$ cat src/rtl/data_memory_arb_pkg.sv
// Shared types and default sizing for the data memory arbiter.
package data_memory_arb_pkg;

    localparam int unsigned AddrWDef         = 16;
    localparam int unsigned DataWDef         = 16;
    localparam int unsigned TimeoutCyclesDef = 15;

    typedef enum logic [1:0] {
        StIdle,
        StAccess,
        StResp
    } arb_state_e;

endpackage

$ cat src/rtl/rr_arbiter_2.sv
// Two-way round-robin winner select with a registered last-grant pointer.
module rr_arbiter_2 (
    input  logic       clk_i,
    input  logic       rst_i,
    input  logic [1:0] req_i,
    input  logic       grant_i,
    output logic       winner_o,
    output logic       valid_o
);

    logic last_q, last_d;

    always_comb begin
        valid_o = |req_i;
        if (req_i == 2'b11) begin
            winner_o = ~last_q;
        end else begin
            winner_o = req_i[1];
        end
        last_d = grant_i ? winner_o : last_q;
    end

    // Reset to "r1 granted last" so r0 wins the first contested round.
    always_ff @(posedge clk_i) begin
        if (rst_i) begin
            last_q <= 1'b1;
        end else begin
            last_q <= last_d;
        end
    end

endmodule

$ cat src/rtl/data_memory_arbiter.sv
// Serialises two requesters onto the LC3 data memory bus (IDLE/ACCESS/RESP sequencer).
// Optional access timeout enabled by defining DATA_MEMORY_ARB_TIMEOUT_EN.
module data_memory_arbiter
    import data_memory_arb_pkg::*;
#(
    parameter int unsigned ADDR_W         = AddrWDef,
    parameter int unsigned DATA_W         = DataWDef,
    parameter int unsigned TIMEOUT_CYCLES = TimeoutCyclesDef
) (
    input  logic              clock,
    input  logic              reset,
    input  logic              r0_req,
    input  logic              r0_rd,
    input  logic [ADDR_W-1:0] r0_addr,
    input  logic [DATA_W-1:0] r0_din,
    output logic              r0_gnt,
    output logic              r0_done,
    output logic [DATA_W-1:0] r0_dout,
    input  logic              r1_req,
    input  logic              r1_rd,
    input  logic [ADDR_W-1:0] r1_addr,
    input  logic [DATA_W-1:0] r1_din,
    output logic              r1_gnt,
    output logic              r1_done,
    output logic [DATA_W-1:0] r1_dout,
    output logic              err,
    output logic [ADDR_W-1:0] Data_addr,
    output logic [DATA_W-1:0] Data_din,
    output logic              Data_rd,
    output logic              D_macc,
    input  logic              complete_data,
    input  logic [DATA_W-1:0] Data_dout
);

    arb_state_e        state_q, state_d;
    logic              winner_q, winner_d;
    logic [ADDR_W-1:0] addr_q, addr_d;
    logic [DATA_W-1:0] din_q, din_d;
    logic              rd_q, rd_d;
    logic              macc_q, macc_d;
    logic [DATA_W-1:0] dout0_q, dout0_d;
    logic [DATA_W-1:0] dout1_q, dout1_d;
    logic              arb_winner, arb_valid, grant;

    // Gate grants during reset so no requester sees a grant that is then lost.
    assign grant = (state_q == StIdle) && arb_valid && !reset;

    rr_arbiter_2 u_rr (
        .clk_i    (clock),
        .rst_i    (reset),
        .req_i    ({r1_req, r0_req}),
        .grant_i  (grant),
        .winner_o (arb_winner),
        .valid_o  (arb_valid)
    );

`ifdef DATA_MEMORY_ARB_TIMEOUT_EN
    localparam int unsigned CntW = (TIMEOUT_CYCLES < 16) ? 4 : $clog2(TIMEOUT_CYCLES + 1);
    logic [CntW-1:0] cnt_q, cnt_d;
    logic            err_q, err_d;
`else
    logic unused_timeout_cfg;
    assign unused_timeout_cfg = ^TIMEOUT_CYCLES;
`endif

    always_comb begin
        state_d  = state_q;
        winner_d = winner_q;
        addr_d   = addr_q;
        din_d    = din_q;
        rd_d     = rd_q;
        macc_d   = macc_q;
        dout0_d  = dout0_q;
        dout1_d  = dout1_q;
`ifdef DATA_MEMORY_ARB_TIMEOUT_EN
        cnt_d    = cnt_q;
        err_d    = err_q;
`endif
        unique case (state_q)
            StIdle: begin
                if (grant) begin
                    winner_d = arb_winner;
                    addr_d   = arb_winner ? r1_addr : r0_addr;
                    din_d    = arb_winner ? r1_din : r0_din;
                    rd_d     = arb_winner ? r1_rd : r0_rd;
                    macc_d   = 1'b1;
                    state_d  = StAccess;
`ifdef DATA_MEMORY_ARB_TIMEOUT_EN
                    cnt_d    = '0;
                    err_d    = 1'b0;
`endif
                end
            end
            StAccess: begin
                if (complete_data && macc_q) begin
                    macc_d  = 1'b0;
                    state_d = StResp;
                    if (rd_q) begin
                        if (winner_q) dout1_d = Data_dout;
                        else          dout0_d = Data_dout;
                    end
`ifdef DATA_MEMORY_ARB_TIMEOUT_EN
                end else if (cnt_q == CntW'(TIMEOUT_CYCLES - 1)) begin
                    // Aborted load returns zero rather than stale data.
                    macc_d  = 1'b0;
                    err_d   = 1'b1;
                    state_d = StResp;
                    if (rd_q) begin
                        if (winner_q) dout1_d = '0;
                        else          dout0_d = '0;
                    end
                end else begin
                    cnt_d = cnt_q + 1'b1;
`endif
                end
            end
            StResp: begin
                state_d = StIdle;
            end
            default: begin
                state_d = StIdle;
            end
        endcase
    end

    always_ff @(posedge clock) begin
        if (reset) begin
            state_q  <= StIdle;
            winner_q <= 1'b0;
            addr_q   <= '0;
            din_q    <= '0;
            rd_q     <= 1'b0;
            macc_q   <= 1'b0;
            dout0_q  <= '0;
            dout1_q  <= '0;
        end else begin
            state_q  <= state_d;
            winner_q <= winner_d;
            addr_q   <= addr_d;
            din_q    <= din_d;
            rd_q     <= rd_d;
            macc_q   <= macc_d;
            dout0_q  <= dout0_d;
            dout1_q  <= dout1_d;
        end
    end

`ifdef DATA_MEMORY_ARB_TIMEOUT_EN
    always_ff @(posedge clock) begin
        if (reset) begin
            cnt_q <= '0;
            err_q <= 1'b0;
        end else begin
            cnt_q <= cnt_d;
            err_q <= err_d;
        end
    end
    assign err = (state_q == StResp) && err_q;
`else
    assign err = 1'b0;
`endif

    assign r0_gnt    = grant && !arb_winner;
    assign r1_gnt    = grant && arb_winner;
    assign r0_done   = (state_q == StResp) && !winner_q;
    assign r1_done   = (state_q == StResp) && winner_q;
    assign r0_dout   = dout0_q;
    assign r1_dout   = dout1_q;
    assign Data_addr = addr_q;
    assign Data_din  = din_q;
    assign Data_rd   = rd_q;
    assign D_macc    = macc_q;

endmodule

$ cat config.mk
export PLATFORM = asap7
export DESIGN_NAME = data_memory_arbiter
export DESIGN_NICKNAME = d
export VERILOG_FILES = /design/src/rtl/data_memory_arb_pkg.sv /design/src/rtl/rr_arbiter_2.sv /design/src/rtl/data_memory_arbiter.sv
export SDC_FILE = /design/constraint.sdc
export NUM_CORES = 1
export LEC_CHECK = 0
export ABC_AREA = 0
export BUFFER_PORTS_ARGS = -buffer_cell BUFx2_ASAP7_75t_R
export CORE_MARGIN = 1
export CORE_UTILIZATION = 45
export CORNER = BC
export DETAILED_ROUTE_END_ITERATION = 8
export PLACE_DENSITY = 0.81
export SYNTH_ARGS = -nofsm -noshare
export SYNTH_HDL_FRONTEND = slang
export SYNTH_HIERARCHICAL = 1
export SYNTH_MINIMUM_KEEP_SIZE = 0
export SYNTH_SLANG_ARGS = --single-unit
$ cat constraint.sdc
# times in ps, capacitances in fF
create_clock -name clock -period 253 [get_ports clock]
set_clock_uncertainty 5 [all_clocks]
set_input_delay 75.9 -clock clock [delete_from_list [all_inputs] [get_ports clock]]
set_output_delay 75.9 -clock clock [all_outputs]
set_load 5 [all_outputs]
# Word-level counts from Yosys, hierarchy flattened
# Cells that the tools add are included.
# Widths: inputs -> output; s select.
# word_totals
latchBits,0
out_inout_bits,71
ff_bits,70
n_memories,0
ramBits,0
rom_bits,0
word_cells,44
# op_classes
n_mux,10
n_mul,0
div,0
shifts,0
n_lt_le_gt_ge,0
reduce_logical,18
add_sub_neg,0
bitwise,2
eq_ne,5
# ops
cell,n
$mux 16,2
$reduce_and 4->1,2
$logic_and 1x1->1,7
$eq 2x2->1 const B,2
$mux 1,4
$mux 2,2
$ne 2x2->1 const B,2
$pmux 2 s2,1
$reduce_and 2->1,2
$logic_not 1->1,3
$reduce_and 3->1,1
$eq 2x1->1 const B,1
$logic_not 2->1,1
$not 1->1,2
$pmux 1 s2,1
$reduce_bool 2->1,1
$reduce_or 2->1,1

# Longest topological paths before layout
# Gate-level depths: netlist (run 1).
# depth
ltp_word,5
ltp_mapped,8
ltp_nobuf,6

# Cells and area by module
# The synthesis (run 1) kept the hierarchy.
# by_module_without_submodules
mod,area_each_um2,seq_area_each_um2,cells_each,n_inst
data_memory_arbiter,47.327,20.120,385,1
rr_arbiter_2,0.831,0.292,7,1

# Worst setup path after synthesis (run 1)
# Ideal clock, no wire load.
# synth_timing
path_kind,input to output
startpoint,in r0_req
endpoint,out r1_gnt
t_arrival_ps,189.1
n_path_buf,2
path_slack_ps,-17.0
path_stages,7
path_cell_list,OR2x4 NAND2x2 OR3x1 BUFx6f INVx5 BUFx6f AND2x2
# synth_via
elab_chain_cells,4
# synth_lines
element,line,text
from (decl),data_memory_arbiter.sv:12,"input logic r0_req,"
$reduce_or 2->1,rr_arbiter_2.sv:14,valid_o = |req_i;
$logic_and 1x1->1 (2 in series),data_memory_arbiter.sv:46,assign grant = (state_q == StIdle) && arb_valid && !reset;
via grant,data_memory_arbiter.sv:43,"logic arb_winner, arb_valid, grant;"
$logic_and 1x1->1,data_memory_arbiter.sv:164,assign r1_gnt = grant && arb_winner;
to (decl),data_memory_arbiter.sv:23,"output logic r1_gnt,"
# The timed path passes the listed nets, and every way through them passes these cells.

# Worst setup path after layout (run 1)
# layout_timing
startpoint,in r1_req
endpoint,out r0_gnt
# layout_via
elab_chain_cells,4
# layout_lines
element,line,text
from (decl),data_memory_arbiter.sv:19,"input logic r1_req,"
$reduce_or 2->1,rr_arbiter_2.sv:14,
via arb_valid,data_memory_arbiter.sv:43,
$logic_and 1x1->1 (2 in series),data_memory_arbiter.sv:46,
$logic_and 1x1->1,data_memory_arbiter.sv:163,assign r0_gnt = grant && !arb_winner;
to (decl),data_memory_arbiter.sv:16,"output logic r0_gnt,"
# The timed path passes the listed nets, and every way through them passes these cells.

==> results_dict.tcl, run 1 <==
set metrics [dict create \
    hold_buffers 0 \
    drive_above_1_share_pct 54.2 \
    drv_cap 0 \
    clockBufferDepth 2 \
    yosysTopAreaCell "DFFHQNx1" \
    drtAntennaViolNets 0 \
    cts_tree "done" \
    crit_path_end_kind "output pin" \
    wirelength_mm 1.02 \
    num_vias 3834 \
    worst_pin_slew_ps 83.1 \
    finalWorstSetupSlack_ps -3.80 \
    final_net_count 636 \
    powerDensity_nw_per_um2 16700 \
    violations "setup timing" \
    maxSlewHeadroom_pct 74.0 \
    netlist_area_um2 48.2 \
    dp_hpwl_um 781 \
    yosysTopAreaCellShare_pct 42.4 \
    reg2reg_to "r0_dout[10]" \
    rrSetupSlack_ps 62 \
    min_from "winner_q" \
    fmax_mhz 3890 \
    ys.flop_type "DFFHQNx1" \
    clock_latency_ps 45 \
    grt_use_total_pct 8.21 \
    status "complete, but fails checks" \
    p_leak_nw 40.8 \
    r2r-start "state_q[1]" \
    period_needed_ps 257 \
    hold_viol_final 0 \
    gr-total-overflow 0 \
    synthArstFlopShare_pct 0 \
    peakVddDrop_v 0.00544 \
    finalCritPeriodShare_pct 102 \
    critPathLaunchType "input port" \
    ys_seq_area_share_pct 42.4 \
    ys_ff_latch 70 \
    hold_path_end "winner_q" \
    wl_per_cell_um 1.62 \
    worstSetupPathType "in -> out" \
    synth.area.top_cells "DFFHQNx1 42%, OA211x2 7.5%, AO21x1 7.1%" \
    place_area_um2 59.6 \
    dieHeight_um 12.3 \
    cts_buffers 9 \
    fin_area_um2 62.7 \
    die_w_um 12.3 \
    grt_pass1_vias 3746 \
    cts_root_buf "BUFx2" \
    synthTopCellsByCount "73 x INVx1, 70 x DFFHQNx1, 39 x AO21x1, 36 x AND2x2, 35 x AND3x1" \
    synth_warnings 33 \
    diodes 0 \
    grt_pass1_wl_mm 1.65 \
    dieArea_um2 152 \
    grt_max_degree 46 \
    finalSetupViolCount 2 \
    start_util_pct 45.5 \
    syn_to_final_growth_pct 30.2 \
    r2r_cells 6 \
    worstPathArrival_ps 176 \
    worstPathRequired_ps 172 \
    drt_iter0_drc 94 \
    synth_fp_nets 479 \
    viasPerCell 6.09 \
    io-pin-count 158 \
    hp-class "reg -> reg" \
    hold_path_depth 1 \
    yosysMostFrequentCell "INVx1" \
    pre_cts_ws_ps -17.7 \
    htreeDepth 3 \
    postSynthCellCount 392 \
    drc_errors 0 \
    port_buffers 156 \
    path_clk_slew_ps 24 \
    ys_types 27 \
    final_max_slew_viol_count 0 \
    crit_fanout 4 \
    coreArea_um2 106 \
    dr.pass1.iters 2 \
    rsz0062_at_grt "yes" \
    n_fill_cell 568 \
    avgSynthCellArea_um2 0.123 \
    gp_congestion 0.538 \
    row_count 38 \
    clock_sinks 70 \
]
cell type report:
cell class                      count  area (um2)  share of cell area, %
Tap cell                           76        2.22                   3.53
Sequential cell                    70        20.4                   32.6
Clock buffer                       16        2.06                   3.28
Tie cell                            1      0.0437                 0.0697
Timing Repair Buffer              175        13.6                   21.6
Inverter                           75        3.38                   5.39
Multi-Input combinational cell    217        21.0                   33.5
timing repair:
action,4_1_cts,5_1_grt
gates resized for setup,16,0
setup endpoints to repair,2,2
pin swaps,3,2
setup buffers,5,2
metal layers:
layer / routed length [um] / global-route usage, % / up-vias
M1: - / - / 1572
M5: 62 / 3.50 / 0
M4: 162 / 5.77 / 68
M7: 0 / 0 / -
M3: 410 / 13.9 / 273
M6: 0 / 0 / 0
M2: 384 / 17.8 / 1921
state kept, by name (all words and copies together), names as in the netlist:
signal	count
Data_rd	1
r0_dout	16
r1_dout	16
D_macc	1
winner_q	1
state_q	2
u_rr/last_q	1
Data_addr	16
Data_din	16
layout by cell type (no fill, tap or decap), types with 3 or more instances in the layout:
cell / n
BUFx6f: 5
BUFx12: 3
OA211x2: 31
DFFHQNx1: 69
AO21x2: 30
BUFx3: 17
AO21x1: 39
INVx1: 72
AND2x2: 35
AND3x1: 35
NAND2x1: 31
BUFx2: 163
logic make-up (layout without fill, tap and decap cells):
group / after synthesis / count (layout) / synth area share, %
buffers and inverters: 104 / 266 / 14.1
other: 1 / 1 / 0.0908
AND/OR/NAND/NOR: 111 / 111 / 20.8
AO/OA/AOI/OAI: 106 / 106 / 22.6
flip-flops: 70 / 70 / 42.4
critical path, stage by stage:
cell and delay [ps]:
BUFx6f 9, OR2x6 16, NAND2x2 6, OR3x2 31, INVx6 8, AND2x4 15
BUFx6f 13
stage by stage:
stage	power [W]	hold WS, ps	TNS [ps]	instances	utilization (%)
floorplan	0.000655	38.0	-6.34	392	-
global placement	0.000710	40.3	-32.9	607	56.3
detailed placement	0.000712	41.3	-33.8	607	56.3
CTS	0.00105	41.6	-5.72	628	59.1
global route	0.00107	39.8	-10.4	630	59.3
finish	0.00105	41.9	-6.20	630	59.3
how the worst max path moves through the flow:
stage	startpoint	endpoint	cells past startpoint
2_1_floorplan	r1_req	r1_gnt	7
3_3_place_gp	r0_req	r0_gnt	7
3_5_place_dp	r0_req	r0_gnt	7
4_1_cts	r0_req	r0_gnt	7
5_1_grt	r1_req	r0_gnt	7
6_report	r1_req	r0_gnt	7
power breakdown:
group	internal [W]	total, W	leakage (nW)	switching, W
logic	0.000116	0.000240	27.7	0.000124
registers	0.000453	0.000463	11.4	0.00000972
clock network	0.000199	0.000343	1.71	0.000144
(Power assumes the default switching activity.)
==> run 2: changes to the inputs <==
--- a/config.mk
+++ b/config.mk
@@ -14,6 +14,5 @@
 export PLACE_DENSITY = 0.81
 export SYNTH_ARGS = -nofsm -noshare
 export SYNTH_HDL_FRONTEND = slang
-export SYNTH_HIERARCHICAL = 1
-export SYNTH_MINIMUM_KEEP_SIZE = 0
 export SYNTH_SLANG_ARGS = --single-unit
+export TNS_END_PERCENT = 1
==> run 2 against run 1 <==
Net effect: the run now ends clean; sequential cell count stayed put; critical path type is now reg -> out; clock power is 8.2% lower; core utilization is 0.22 points lower; final cell count is 1.3% lower; sequential share of layout area is 0.22 points lower; sequential power hardly changed; fmax is 3.3% higher; clock-buffer cell count is 2 lower; combinational power is 12% higher; register-to-register slack better by 5 ps.
==> results_dict.tcl, run 2 <==
set metrics [dict create \
    wirelength_mm 1.12 \
    final_net_count 629 \
    maxSlewHeadroom_pct 72.9 \
    hold_buffers 0 \
    worst_pin_slew_ps 86.8 \
    fin_area_um2 63.1 \
    cts_buffers 9 \
    place_area_um2 61.0 \
    postSynthCellCount 398 \
    cts_root_buf "BUFx2" \
    hp-class "in -> reg" \
    synthTopCellsByCount "72 x INVx1, 70 x DFFHQNx1, 67 x OA21x2, 65 x OA211x2, 32 x NAND2x1" \
    finalSetupViolCount 0 \
    n_fill_cell 580 \
    hold_viol_final 0 \
    diodes 0 \
    drive_above_1_share_pct 59.7 \
    grt_pass1_wl_mm 1.76 \
    coreArea_um2 107 \
    gr-total-overflow 0 \
    clockBufferDepth 2 \
    grt_max_degree 66 \
    grt_use_total_pct 8.80 \
    final_common_cell "BUFx2" \
    period_needed_ps 249 \
    final_max_slew_viol_count 0 \
    drv_cap 0 \
    dp_hpwl_um 827 \
    hold_slack_ps 35.7 \
    clock_sinks 70 \
    dieHeight_um 12.5 \
    row_count 38 \
    avgSynthCellArea_um2 0.124 \
    critPathLaunchType "flop" \
    wl_per_cell_um 1.81 \
    crit_path_end_kind "output pin" \
    drt_iter0_drc 85 \
    clock_latency_ps 45 \
    finalCritPeriodShare_pct 98.3 \
    grt_pass1_vias 3924 \
    powerDensity_nw_per_um2 16500 \
    worstPathRequired_ps 172 \
    fmax_mhz 4020 \
    synth.area.top_cells "DFFHQNx1 41%, OA211x2 15%, OA21x2 14%" \
    yosysTopAreaCell "DFFHQNx1" \
    rsz0062_at_grt "yes" \
    worstSetupPathType "reg -> out" \
    htreeDepth 3 \
    ys_ff_latch 70 \
    num_vias 3989 \
    ys.flop_type "DFFHQNx1" \
    final_cell_mix "164 x BUFx2, 72 x INVx1, 69 x DFFHQNx1" \
    netlist_area_um2 49.5 \
    synth_fp_nets 485 \
    start_util_pct 46.3 \
    syn_to_final_growth_pct 27.6 \
    ys_seq_area_share_pct 41.3 \
    viasPerCell 6.41 \
    gp_congestion 0.556 \
    p_leak_nw 38.6 \
    io-pin-count 158 \
    dieArea_um2 156 \
    ys_types 22 \
    status "complete, no violations" \
    yosysTopAreaCellShare_pct 41.3 \
    port_buffers 156 \
    synthArstFlopShare_pct 0 \
    yosysMostFrequentCell "INVx1" \
    peakVddDrop_v 0.00577 \
    drtAntennaViolNets 0 \
    crit_fanout 3 \
    cts_tree "done" \
    path_clk_slew_ps 25 \
    worstPathArrival_ps 168 \
    dr.pass1.iters 3 \
    synth_warnings 1 \
    drc_errors 0 \
    die_w_um 12.5 \
]
-- run 2: changes by cell type in the layout (fill, tap and decap cells not counted), sizes merged, moves of 2 or more --
cell   before  now
AND2       37    1
AND3       35    2
AO21       69   31
AOI21       0    3
BUF       191  184
INV        75   73
NOR2        1    4
OA21        2   67
OA211      31   65
OAI21       1    3
OR3         1    3
-- run 2: layout make-up --
cell class | count | area, um2 | share of cell area [%]
multi-input cells | 218 | 22.6 | 35.7
flip-flops and latches | 70 | 20.4 | 32.3
repair buffers | 170 | 12.9 | 20.5
inverters | 72 | 3.15 | 4.99
well taps | 76 | 2.22 | 3.51
clock buffers | 14 | 1.75 | 2.77
clock inverters | 1 | 0.0729 | 0.115
tie cells | 1 | 0.0437 | 0.0693
-- run 2: worst paths after layout --
check	from	slack, ps	to	cells after the start
worst max-delay path	state_q[0]	4	r1_gnt	4
worst min-delay path	reset	36	r0_dout[10]	2
worst max register to register	state_q[1]	67	r0_dout[3]	6
worst min register to register	Data_din[15]	40	Data_din[15]	2
-- run 2: critical path, stage by stage, from the launching register on --
cell and delay, ps:
DFFHQNx2 46, OA211x2 34, NAND2x2 16, NOR2x2 9, BUFx6f 15
-- run 2: timing repair --
| item | in CTS | in global routing |
|---|---|---|
| pin swaps | 0 | 4 |
| gates resized for setup | 2 | 5 |
| setup buffers | 2 | 0 |
| hold endpoints to repair | 0 | 0 |
| endpoints found under the setup margin | 2 | 2 |
-- run 2: report_power, final --
| part | total (W) | internal, W | leakage, nW | switching (W) |
|---|---|---|---|---|
| combinational | 0.000269 | 0.000129 | 25.8 | 0.000140 |
| sequential | 0.000461 | 0.000451 | 11.3 | 0.0000103 |
| clock | 0.000315 | 0.000169 | 1.48 | 0.000146 |
-- run 2: metal layers --
layer / global-route usage (%) / vias up / wire length, um
M4: 6.54 / 73 / 186
M1: - / 1622 / -
M2: 18.6 / 2002 / 412
M3: 14.7 / 292 / 453
M7: 0 / - / 0
M6: 0 / 0 / 0
M5: 4.20 / 0 / 71
-- run 2: through the flow --
stage,setup slack [ps],utilization [%],power (W),TNS [ps],instances
floorplan,2.57,-,0.000680,0,398
global placement,8.95,57.0,0.000742,0,605
detailed placement,8.71,57.0,0.000743,0,605
CTS,0.0553,58.9,0.00105,0,622
global route,-4.64,59.1,0.00107,-7.75,622
finish,4.42,59.1,0.00104,0,622
-- run 2: cells by family after synthesis --
family | synth area share, %
compound gates | 36.4
buf+inv | 13.3
flops | 41.3
other cells | 0.0884
simple gates | 8.99
==> run 3: changes to the inputs <==
--- a/config.mk
+++ b/config.mk
@@ -5,14 +5,16 @@
 export SDC_FILE = /design/constraint.sdc
 export NUM_CORES = 1
 export LEC_CHECK = 0
-export ABC_AREA = 0
-export BUFFER_PORTS_ARGS = -buffer_cell BUFx2_ASAP7_75t_R
+export ABC_AREA = 1
+export BUFFER_PORTS_ARGS = -buffer_cell BUFx3_ASAP7_75t_R
 export CORE_MARGIN = 1
-export CORE_UTILIZATION = 45
+export CORE_UTILIZATION = 47
 export CORNER = BC
 export DETAILED_ROUTE_END_ITERATION = 8
-export PLACE_DENSITY = 0.81
+export PLACE_DENSITY = 0.82
 export SYNTH_ARGS = -nofsm -noshare
 export SYNTH_HDL_FRONTEND = slang
+export SYNTH_HIERARCHICAL = 1
+export SYNTH_MINIMUM_KEEP_SIZE = 0
 export SYNTH_SLANG_ARGS = --single-unit
 export TNS_END_PERCENT = 1
==> run 3 against run 2 <==
Net effect: global-route usage decreased by 0.23 points; clock-buffer cell count is 1 higher; sequential share of layout area down 5.0 points; core utilization rose by 1.2 points; final cell count increased by 13%; combinational power grew 56%; highest routed layer unchanged; register-to-register slack worse by 6 ps.
==> results_dict.tcl, run 3 <==
set metrics [dict create \
    status "complete, no violations" \
    critPathSlowestCell "OR2x4" \
    max_stage_delay_ps 22 \
    fin_area_um2 74.6 \
    cts_buffers 9 \
    yosysMostFrequentCell "INVx1" \
    drv_cap 0 \
    n_fill_cell 671 \
    htreeDepth 3 \
    ys_ff_latch 70 \
    netlist_area_um2 59.1 \
    worstPathRequired_ps 172 \
    dr.pass1.iters 3 \
    dieArea_um2 175 \
    synth_fp_nets 557 \
    multi_input_comb_area_um2 30.9 \
    final_max_slew_viol_count 0 \
    grt_pass1_wl_mm 1.96 \
    gr-total-overflow 0 \
    grt_max_degree 71 \
    period_needed_ps 250 \
    die_w_um 13.2 \
    drtAntennaViolNets 0 \
    cts_root_buf "BUFx4" \
    drt-m2-wl_um 456 \
    num_vias 4332 \
    powerDensity_nw_per_um2 17000 \
    drive_above_1_share_pct 45.5 \
    final_common_cell "BUFx3" \
    avgSynthCellArea_um2 0.126 \
    hp-class "in -> reg" \
    ys_seq_area_share_pct 34.5 \
    yosysTopAreaCellShare_pct 34.5 \
    io-pin-count 158 \
    grt_pass1_vias 4236 \
    synth_warnings 33 \
    worst_pin_slew_ps 179 \
    finalWorstSetupSlack_ps 2.75 \
    cts_tree "done" \
    finalSetupViolCount 0 \
    drc_errors 0 \
    start_util_pct 47.8 \
    wl_per_cell_um 1.68 \
    clock_sinks 70 \
    wl_m3_um 524 \
    ys_types 22 \
    synth.area.top_cells "DFFHQNx1 35%, NOR2x1 9.8%, NAND3x1 8.7%" \
    dieHeight_um 13.2 \
    coreArea_um2 124 \
    critPathLaunchType "input port" \
    wirelength_mm 1.19 \
    hold_buffers 0 \
    final_net_count 704 \
    clockBufferDepth 2 \
    worstSetupPathType "in -> out" \
    syn_to_final_growth_pct 26.1 \
    postSynthCellCount 470 \
    yosysTopAreaCell "DFFHQNx1" \
    dp_hpwl_um 921 \
    hold_viol_final 0 \
    stdcell_count 704 \
    ys.flop_type "DFFHQNx1" \
    dp_cells 688 \
    wl_m4_um 130 \
    rsz0062_at_grt "yes" \
    crit_chain "BUFx3, OR2x4, INVx2, NOR2x2, NAND2x2, NOR2x2, BUFx3" \
    final-seq-area_um2 20.4 \
    peakVddDrop_v 0.00848 \
    fmax_mhz 4000 \
    port_buffers 156 \
    drt_iter0_drc 67 \
    clock_latency_ps 47 \
    grt_use_total_pct 8.57 \
    hold_slack_ps 36.5 \
    pre_cts_ws_ps 1.86 \
    final_cell_mix "164 x BUFx3, 69 x DFFHQNx1, 68 x INVx1" \
    place_area_um2 72.5 \
    finalCritPeriodShare_pct 98.9 \
    crit_path_end_kind "output pin" \
    gp_congestion 0.542 \
    p_total_w 0.00127 \
    row_count 41 \
    worstPathArrival_ps 169 \
    synthTopCellsByCount "71 x INVx1, 70 x DFFHQNx1, 66 x NOR2x1, 35 x AO21x1" \
    p_leak_nw 48.0 \
    viasPerCell 6.15 \
    path_clk_slew_ps 16 \
    diodes 0 \
    synthArstFlopShare_pct 0 \
    highest_layer "M5" \
    crit_fanout 3 \
    maxSlewHeadroom_pct 44.1 \
]
## run 3: cell types whose count changed in the layout (fill, tap and decap cells not counted), sizes merged, moves of 7 or more
cell | previous run | this run
INV | 73 | 80
NAND2 | 34 | 4
OA211 | 65 | 0
AOI21 | 3 | 33
OA21 | 67 | 34
NOR2 | 4 | 78
NAND3 | 0 | 32
AND2 | 1 | 34
OAI21 | 3 | 34
## run 3: worst paths after layout
check / startpoint / to / slack (ps) / depth (start not counted)
worst min-delay path: r1_req / u_rr/last_q / 36 / 3
worst min register to register: r1_dout[15] / r1_dout[15] / 39 / 3
worst max register to register: state_q[0] / Data_din[5] / 61 / 6
worst max-delay path: r0_req / r0_gnt / 3 / 7
## run 3: cell families after synthesis
kind of cell / synth area share, %
compound gates: 24.3
buf+inv: 13.2
other cells: 0.0740
flops: 34.5
simple gates: 27.9
## run 3: timing repair
action,4_1_cts,5_1_grt
setup endpoints to repair,0,2
gates resized for setup,0,2
setup buffers,0,0
## run 3: area by class of cell
cell class                 instances  share of cell area (%)
multi-input combinational        287                    41.5
sequential                        70                    27.4
timing repair buffer             169                    20.2
inverter                          79                    4.99
tap                               82                    3.21
clock buffer                      15                    2.58
clock inverter                     1                  0.0978
tie                                1                  0.0587
## run 3: per-layer routing
layer / up-vias / track usage [%]
M6: 0 / 0
M3: 265 / 15.2
M4: 89 / 4.70
M7: - / 0
M2: 2215 / 18.4
M1: 1763 / -
M5: 0 / 4.31
## run 3: critical path, delay by kind of cell
| family | cells | cell delay, ps |
|---|---|---|
| buffers and inverters | 3 | 36 |
| and+or+nand+nor | 4 | 56 |
## run 3: through the flow
| step | utilization (%) | setup TNS [ps] |
|---|---|---|
| after floorplan | - | 0 |
| after global placement | 58.6 | 0 |
| after detailed placement | 58.6 | 0 |
| after CTS | 60.2 | 0 |
| after global routing | 60.3 | -0.764 |
| final | 60.3 | 0 |
## run 3: power by group
group          leakage (nW)  total, W  internal, W  switching, W
logic                  35.0  0.000419     0.000183      0.000236
registers              11.3  0.000506     0.000479     0.0000275
clock network          1.64  0.000341     0.000190      0.000151
total                  48.0   0.00127     0.000852      0.000414
